### config.mk
export PLATFORM = ihp-sg13g2
export DESIGN_NAME = pipe_stage_reg
export DESIGN_NICKNAME = d
export VERILOG_FILES = /design/src/rtl/pipe_pkg.sv /design/src/rtl/pipe_sat_counter.sv /design/src/rtl/pipe_stage_reg.sv
export SDC_FILE = /design/constraint.sdc
export NUM_CORES = 1
export LEC_CHECK = 0
export BUFFER_PORTS_ARGS = -buffer_cell sg13g2_buf_2
export CORE_ASPECT_RATIO = 1.25
export CORE_UTILIZATION = 33
export DETAILED_ROUTE_END_ITERATION = 6
export GPL_ROUTABILITY_DRIVEN = 1
export GPL_TIMING_DRIVEN = 0
export PLACE_DENSITY_LB_ADDON = 0.08
export REMOVE_ABC_BUFFERS = 1
export SLEW_MARGIN = 20
export SYNTH_ARGS = -nofsm -noshare
export SYNTH_HDL_FRONTEND = slang
export SYNTH_HIERARCHICAL = 1
export SYNTH_SLANG_ARGS = --single-unit
export TNS_END_PERCENT = 50
### constraint.sdc
create_clock -name clk -period 1.9 [get_ports clk]
set_input_delay 0.19 -clock clk [delete_from_list [all_inputs] [get_ports clk]]
set_output_delay 0.19 -clock clk [all_outputs]
set_load 0.005 [all_outputs]
### src/rtl/pipe_pkg.sv
`default_nettype none
// ============================================================================
// Module      : pipe_pkg
// Description : Shared defaults for the generic pipeline stage register:
//               bundle widths, counter width and skid-mode encodings.
//               The entry record (valid, ctrl, data) is built per instance
//               inside pipe_stage_reg from these widths.
// Revision    : 1.0 - initial release
// ============================================================================
package pipe_pkg;

    // Default bundle widths used by the core's stage boundaries.
    localparam int PIPE_CTRL_W = 16;
    localparam int PIPE_DATA_W = 128;
    localparam int PIPE_CNT_W  = 16;

    // Skid-mode selection values for the SKID parameter.
    localparam int SKID_NONE = 0;   // single entry, combinational ready
    localparam int SKID_TWO  = 1;   // main + skid entry, registered ready

endpackage : pipe_pkg
`default_nettype wire

### src/rtl/pipe_sat_counter.sv
`default_nettype none
// ============================================================================
// Module      : pipe_sat_counter
// Description : Saturating up-counter. Increments by one on each cycle with
//               inc=1 and sticks at all-ones instead of wrapping.
// Ports       : clk   - clock, rising edge
//               rst_n - asynchronous active-low reset (count -> 0)
//               inc   - increment request
//               count - current count value
// Revision    : 1.0 - initial release
// ============================================================================
module pipe_sat_counter
    import pipe_pkg::*;
#(
    parameter int CNT_W = PIPE_CNT_W
) (
    input  logic             clk,
    input  logic             rst_n,
    input  logic             inc,
    output logic [CNT_W-1:0] count
);

    logic [CNT_W-1:0] r_count;
    logic             w_at_max;

    assign w_at_max = &r_count;

    always_ff @(posedge clk or negedge rst_n) begin
        if (!rst_n) begin
            r_count <= '0;
        end else if (inc && !w_at_max) begin
            r_count <= r_count + CNT_W'(1);
        end
    end

    assign count = r_count;

endmodule : pipe_sat_counter
`default_nettype wire

### src/rtl/pipe_stage_reg.sv
`default_nettype none
// ============================================================================
// Module      : pipe_stage_reg
// Description : Generic elastic pipeline stage register with valid/ready
//               handshake, optional two-entry skid buffer (registered
//               upstream ready), control-only flush and saturating stall /
//               flush performance counters.
// Ports       : clk, rst_n          - clock / async active-low reset
//               flush               - kill all held and incoming entries
//               in_valid/in_ready   - upstream handshake
//               in_ctrl/in_data     - upstream control / data bundles
//               out_valid/out_ready - downstream handshake
//               out_ctrl/out_data   - downstream bundles (ctrl=0 when idle)
//               stall_cnt           - cycles stalled by downstream
//               flush_cnt           - flushes that killed a valid entry
// Revision    : 1.0 - initial release
// ============================================================================
module pipe_stage_reg
    import pipe_pkg::*;
#(
    parameter int CTRL_W = PIPE_CTRL_W,
    parameter int DATA_W = PIPE_DATA_W,
    parameter int SKID   = SKID_NONE,
    parameter int CNT_W  = PIPE_CNT_W
) (
    input  logic              clk,
    input  logic              rst_n,
    input  logic              flush,
    input  logic              in_valid,
    output logic              in_ready,
    input  logic [CTRL_W-1:0] in_ctrl,
    input  logic [DATA_W-1:0] in_data,
    output logic              out_valid,
    input  logic              out_ready,
    output logic [CTRL_W-1:0] out_ctrl,
    output logic [DATA_W-1:0] out_data,
    output logic [CNT_W-1:0]  stall_cnt,
    output logic [CNT_W-1:0]  flush_cnt
);

    typedef struct packed {
        logic              valid;
        logic [CTRL_W-1:0] ctrl;
        logic [DATA_W-1:0] data;
    } entry_t;

    entry_t r_main;         // entry presented downstream
    entry_t w_in_entry;     // incoming entry as it would be captured
    logic   w_any_valid;    // some held entry is valid (flush accounting)
    logic   w_stall_inc;
    logic   w_flush_inc;

    assign w_in_entry = '{valid: 1'b1, ctrl: in_ctrl, data: in_data};

    generate
        if (SKID == SKID_NONE) begin : g_skid_none
            // Ready looks through to downstream so a full entry can be
            // replaced in the same cycle it is delivered.
            assign in_ready    = ~r_main.valid | out_ready;
            assign w_any_valid = r_main.valid;

            always_ff @(posedge clk or negedge rst_n) begin
                if (!rst_n) begin
                    r_main <= '0;
                end else if (flush) begin
                    // Data is left in place; only the control bundle dies.
                    r_main.valid <= 1'b0;
                    r_main.ctrl  <= '0;
                end else if (in_ready) begin
                    if (in_valid) begin
                        r_main <= w_in_entry;
                    end else begin
                        r_main.valid <= 1'b0;
                        r_main.ctrl  <= '0;
                    end
                end
            end
        end else begin : g_skid_two
            entry_t r_skid;
            logic   w_in_xfer;
            logic   w_main_free;

            // Ready depends only on a flop: the skid slot is the reserve
            // that absorbs the one entry accepted after downstream stalls.
            assign in_ready    = ~r_skid.valid;
            assign w_in_xfer   = in_valid & ~r_skid.valid;
            assign w_main_free = ~r_main.valid | out_ready;
            assign w_any_valid = r_main.valid | r_skid.valid;

            always_ff @(posedge clk or negedge rst_n) begin
                if (!rst_n) begin
                    r_main <= '0;
                    r_skid <= '0;
                end else if (flush) begin
                    r_main.valid <= 1'b0;
                    r_main.ctrl  <= '0;
                    r_skid.valid <= 1'b0;
                    r_skid.ctrl  <= '0;
                end else if (w_main_free) begin
                    if (r_skid.valid) begin
                        // Skid refills main. in_ready is low whenever skid is
                        // occupied, so no input can arrive alongside this move.
                        r_main       <= r_skid;
                        r_skid.valid <= 1'b0;
                        r_skid.ctrl  <= '0;
                    end else if (w_in_xfer) begin
                        r_main <= w_in_entry;
                    end else begin
                        r_main.valid <= 1'b0;
                        r_main.ctrl  <= '0;
                    end
                end else if (w_in_xfer) begin
                    r_skid <= w_in_entry;
                end
            end
        end
    endgenerate

    assign out_valid = r_main.valid;
    assign out_ctrl  = r_main.ctrl;
    assign out_data  = r_main.data;

    assign w_stall_inc = r_main.valid & ~out_ready & ~flush;
    assign w_flush_inc = flush & w_any_valid;

    pipe_sat_counter #(.CNT_W(CNT_W)) u_stall_cnt (
        .clk   (clk),
        .rst_n (rst_n),
        .inc   (w_stall_inc),
        .count (stall_cnt)
    );

    pipe_sat_counter #(.CNT_W(CNT_W)) u_flush_cnt (
        .clk   (clk),
        .rst_n (rst_n),
        .inc   (w_flush_inc),
        .count (flush_cnt)
    );

endmodule : pipe_stage_reg
`default_nettype wire

==> results.md <==
* Syn Std Cell Area at about 0.013 mm2
* Hold EP: out_data[94]
* Nets at between 1000 and 1500
* Avg Inst Size Synth at approximately 27 um2
* DRT iter0 DRCs at ~230
* Max Cap Viol at 0
* Pwr Density at approximately 550 mW/mm2
* Max-fanout violation count at 1
* Crit-path max FO at 8
* Gate count of the mapped netlist at approximately 490
* Final setup vio count at 0
* Reg-to-reg startpoint: out_valid
* Routability cong. at 0.566
* Path type of the worst min-delay path: primary input to flip-flop
* Clock-pin slew on the worst setup and hold paths at 30 ps
* Reg2reg path depth at 11
* Clock Skew at about 8.6 ps
* CP Class: flip-flop to flip-flop
* Worst-Margin Slew at approximately 300 ps
* Outcome: complete, but fails checks
* DR WL/cell at approximately 32 um
* DR pass1 iterations at 4
* Vias at 5848
* Sequential share of the synthesized area at between 60% and 70%
* Yosys top cell area share at 66.9%
* Final count of hold timing violations at 0
* Layout cell share with drive strength beyond 1 at a little under two fifths
* Fillers at between 2000 and 2500
* TritonCTS buffer count at a little under 50
* Initial Utilization at roughly a third
* Cell taking the most area after synthesis: dfrbpq_1
* Input/output buffers at 326
* Placed cells at 860
* Worst R2R End: u_stall_cnt/count[10]
* Clk Latency, worst-skew pair at about 370 ps
* Synth area leaders: dfrbpq_1, mux2_1, buf_8
* Worst Hold Path Cells at 2
* Core area at 0.0387 mm2
* IO Pins at around 330
* Root Buffer Master: buf_8
* Routed vias/inst at between 5 and 6
* Antenna violations before repair at 0
* Final period demand of the worst path at roughly 1700 ps
* DP HPWL at about 26000 um
* Design Power at approximately 0.011 W
* Synth cell types at 26
* GR Overflow Total at 0
* Hold slack final at approximately 25 ps
* Worst Path Required at about 2100 ps
* TritonCTS clock tree: done
* RSZ-0062 raised after global routing: false
* Diode count at 0
* Die X at approximately 210 um
* R2R setup slack at between 150 and 200 ps
* Violations in the final reports: fanout limit
* Clk sinks at 177
* Critical Path AT at roughly 1900 ps
* Htree depth at 5
* Commonest non-fill, non-tap cell in the layout: buf_2
* Final wirelength at 34200 um
* Largest net degree at the start of global routing at 17
* Row Count at 58
* N_taps at 0
* Syn. warnings at 5
* Routed Antenna Nets at 0
* Leakage at approximately 1400 nW
* Synth-to-Final Area Change at 54.1%
* Setup crit end kind: flip-flop
* Rel. slew slack at 88.1%
* Tot GR Track Use at roughly 8.2%
* Min-delay src: in_data[94]
* Area taken by multi-input logic gates at approximately 0.0039 mm2
* Fmax at 588 MHz
* Commonest non-fill, non-tap cells in the layout: buf_2, dfrbpq_1, dlygate4sd3_1, mux2_1, buf_1
* #FFs+latches synth at roughly 180
* Die Y-Extent at around 260 um
* Max Root-Sink Buffers at 3
* Sequential cell area at a little under 0.009 mm2
* Final Cycle Share at between 80% and 90%
* DRC errors left at 0
* First-pass GRT wire length at about 50000 um
* Die ar. at 0.0545 mm2
* Finished Layout Cells at approximately 1100
* Vias in the first global route at approximately 6500
* Peak supply drop at between 4 and 5 mV
* Max Slew Vio Count at 0
* CP Launch Type: flip-flop
==> flip-flops by register name (all words and copies together) (netlist names) <==
register / flops
u_flush_cnt/count: 16
out_ctrl: 16
out_data: 128
u_stall_cnt/count: 16
out_valid: 1
==> routing by layer <==
metal	global-route usage, %	up-vias	routed length [um]
Metal5	0	-	4
Metal4	0.170	2	459
Metal3	13.4	50	15600
Metal2	20.1	2776	18100
Metal1	-	3020	-
==> Yosys cell counts <==
cell / count
nor2b_1: 1
and2_1: 9
a21oi_1: 31
buf_2: 1
inv_1: 7
nor4_2: 2
inv_2: 1
nand2_1: 22
nand2_2: 4
nand4_1: 6
buf_1: 4
buf_4: 2
xor2_1: 6
and4_1: 2
nor3_1: 6
nor3_2: 3
xnor2_1: 6
nor2_1: 19
dfrbpq_1: 177
nand3_1: 22
mux2_2: 2
mux2_1: 130
buf_8: 14
nor4_1: 4
and3_1: 2
nand2b_1: 6
==> power breakdown <==
part | total (W) | internal (W) | switching [W]
Clock | 0.00373 | 0.00252 | 0.00121
Sequential | 0.00590 | 0.00567 | 0.000223
Combinational | 0.00128 | 0.000805 | 0.000479
==> cell type report <==
| type | instances | area share, % |
|---|---|---|
| timing repair buffer | 539 | 29.1 |
| multi-input combinational | 283 | 19.3 |
| inverter | 8 | 0.227 |
| clock buffer | 49 | 7.53 |
| clock inverter | 15 | 0.409 |
| sequential | 177 | 43.4 |
==> repair_timing <==
item | 4_1_cts | 5_1_grt
gates resized for setup | 6 | 1
setup buffers | 2 | 2
setup endpoints to repair | 13 | 5
hold endpoints to repair | 129 | 14
hold buffers | 129 | 14
pin swaps | 0 | 2
==> critical path, stage by stage, from the launching register on <==
cell	delay, ps
dfrbpq_1	190
nor2b_2	140
buf_4	140
inv_2	50
buf_2	120
buf_2	140
nor2_2	110
and4_2	230
nand2b_1	70
buf_4	90
nor4_1	140
xor2_1	140
==> per-stage QoR <==
stage                     TNS (ps)  setup slack [ps]  util, %  instance area (um2)
after floorplan            -268490             -2100        -                12600
after global placement     -566880             -3570     40.1                15500
after detailed placement     -3390              -372     41.3                16000
after CTS                        0              71.9     51.0                19700
after global routing             0              12.6     51.6                20000
final                            0               199     51.6                20000
==> kinds of logic after synthesis <==
family                    count (synthesis)  synth area share (%)
DFF                                     177                  66.9
muxes                                   132                  18.5
and+or+nand+nor                         108                  7.68
AOI/OAI and AO/OA                        31                  2.17
buffers and inverters                    29                  3.41
xor gates and xnor gates                 12                  1.34
==> how the worst max path moves through the flow <==
stage                     slack, ps                    end  cells after the start       from
after floorplan               -2100            out_data[0]                      3  out_valid
final                           200  u_stall_cnt/count[10]                     11  out_valid
after detailed placement       -370  u_stall_cnt/count[10]                     11  out_ready
after global routing             10  u_stall_cnt/count[10]                     11  out_valid
after global placement        -3570            out_data[2]                      4  out_ready
after CTS                        70  u_stall_cnt/count[10]                     11  out_valid
(Power assumes the default switching activity.)
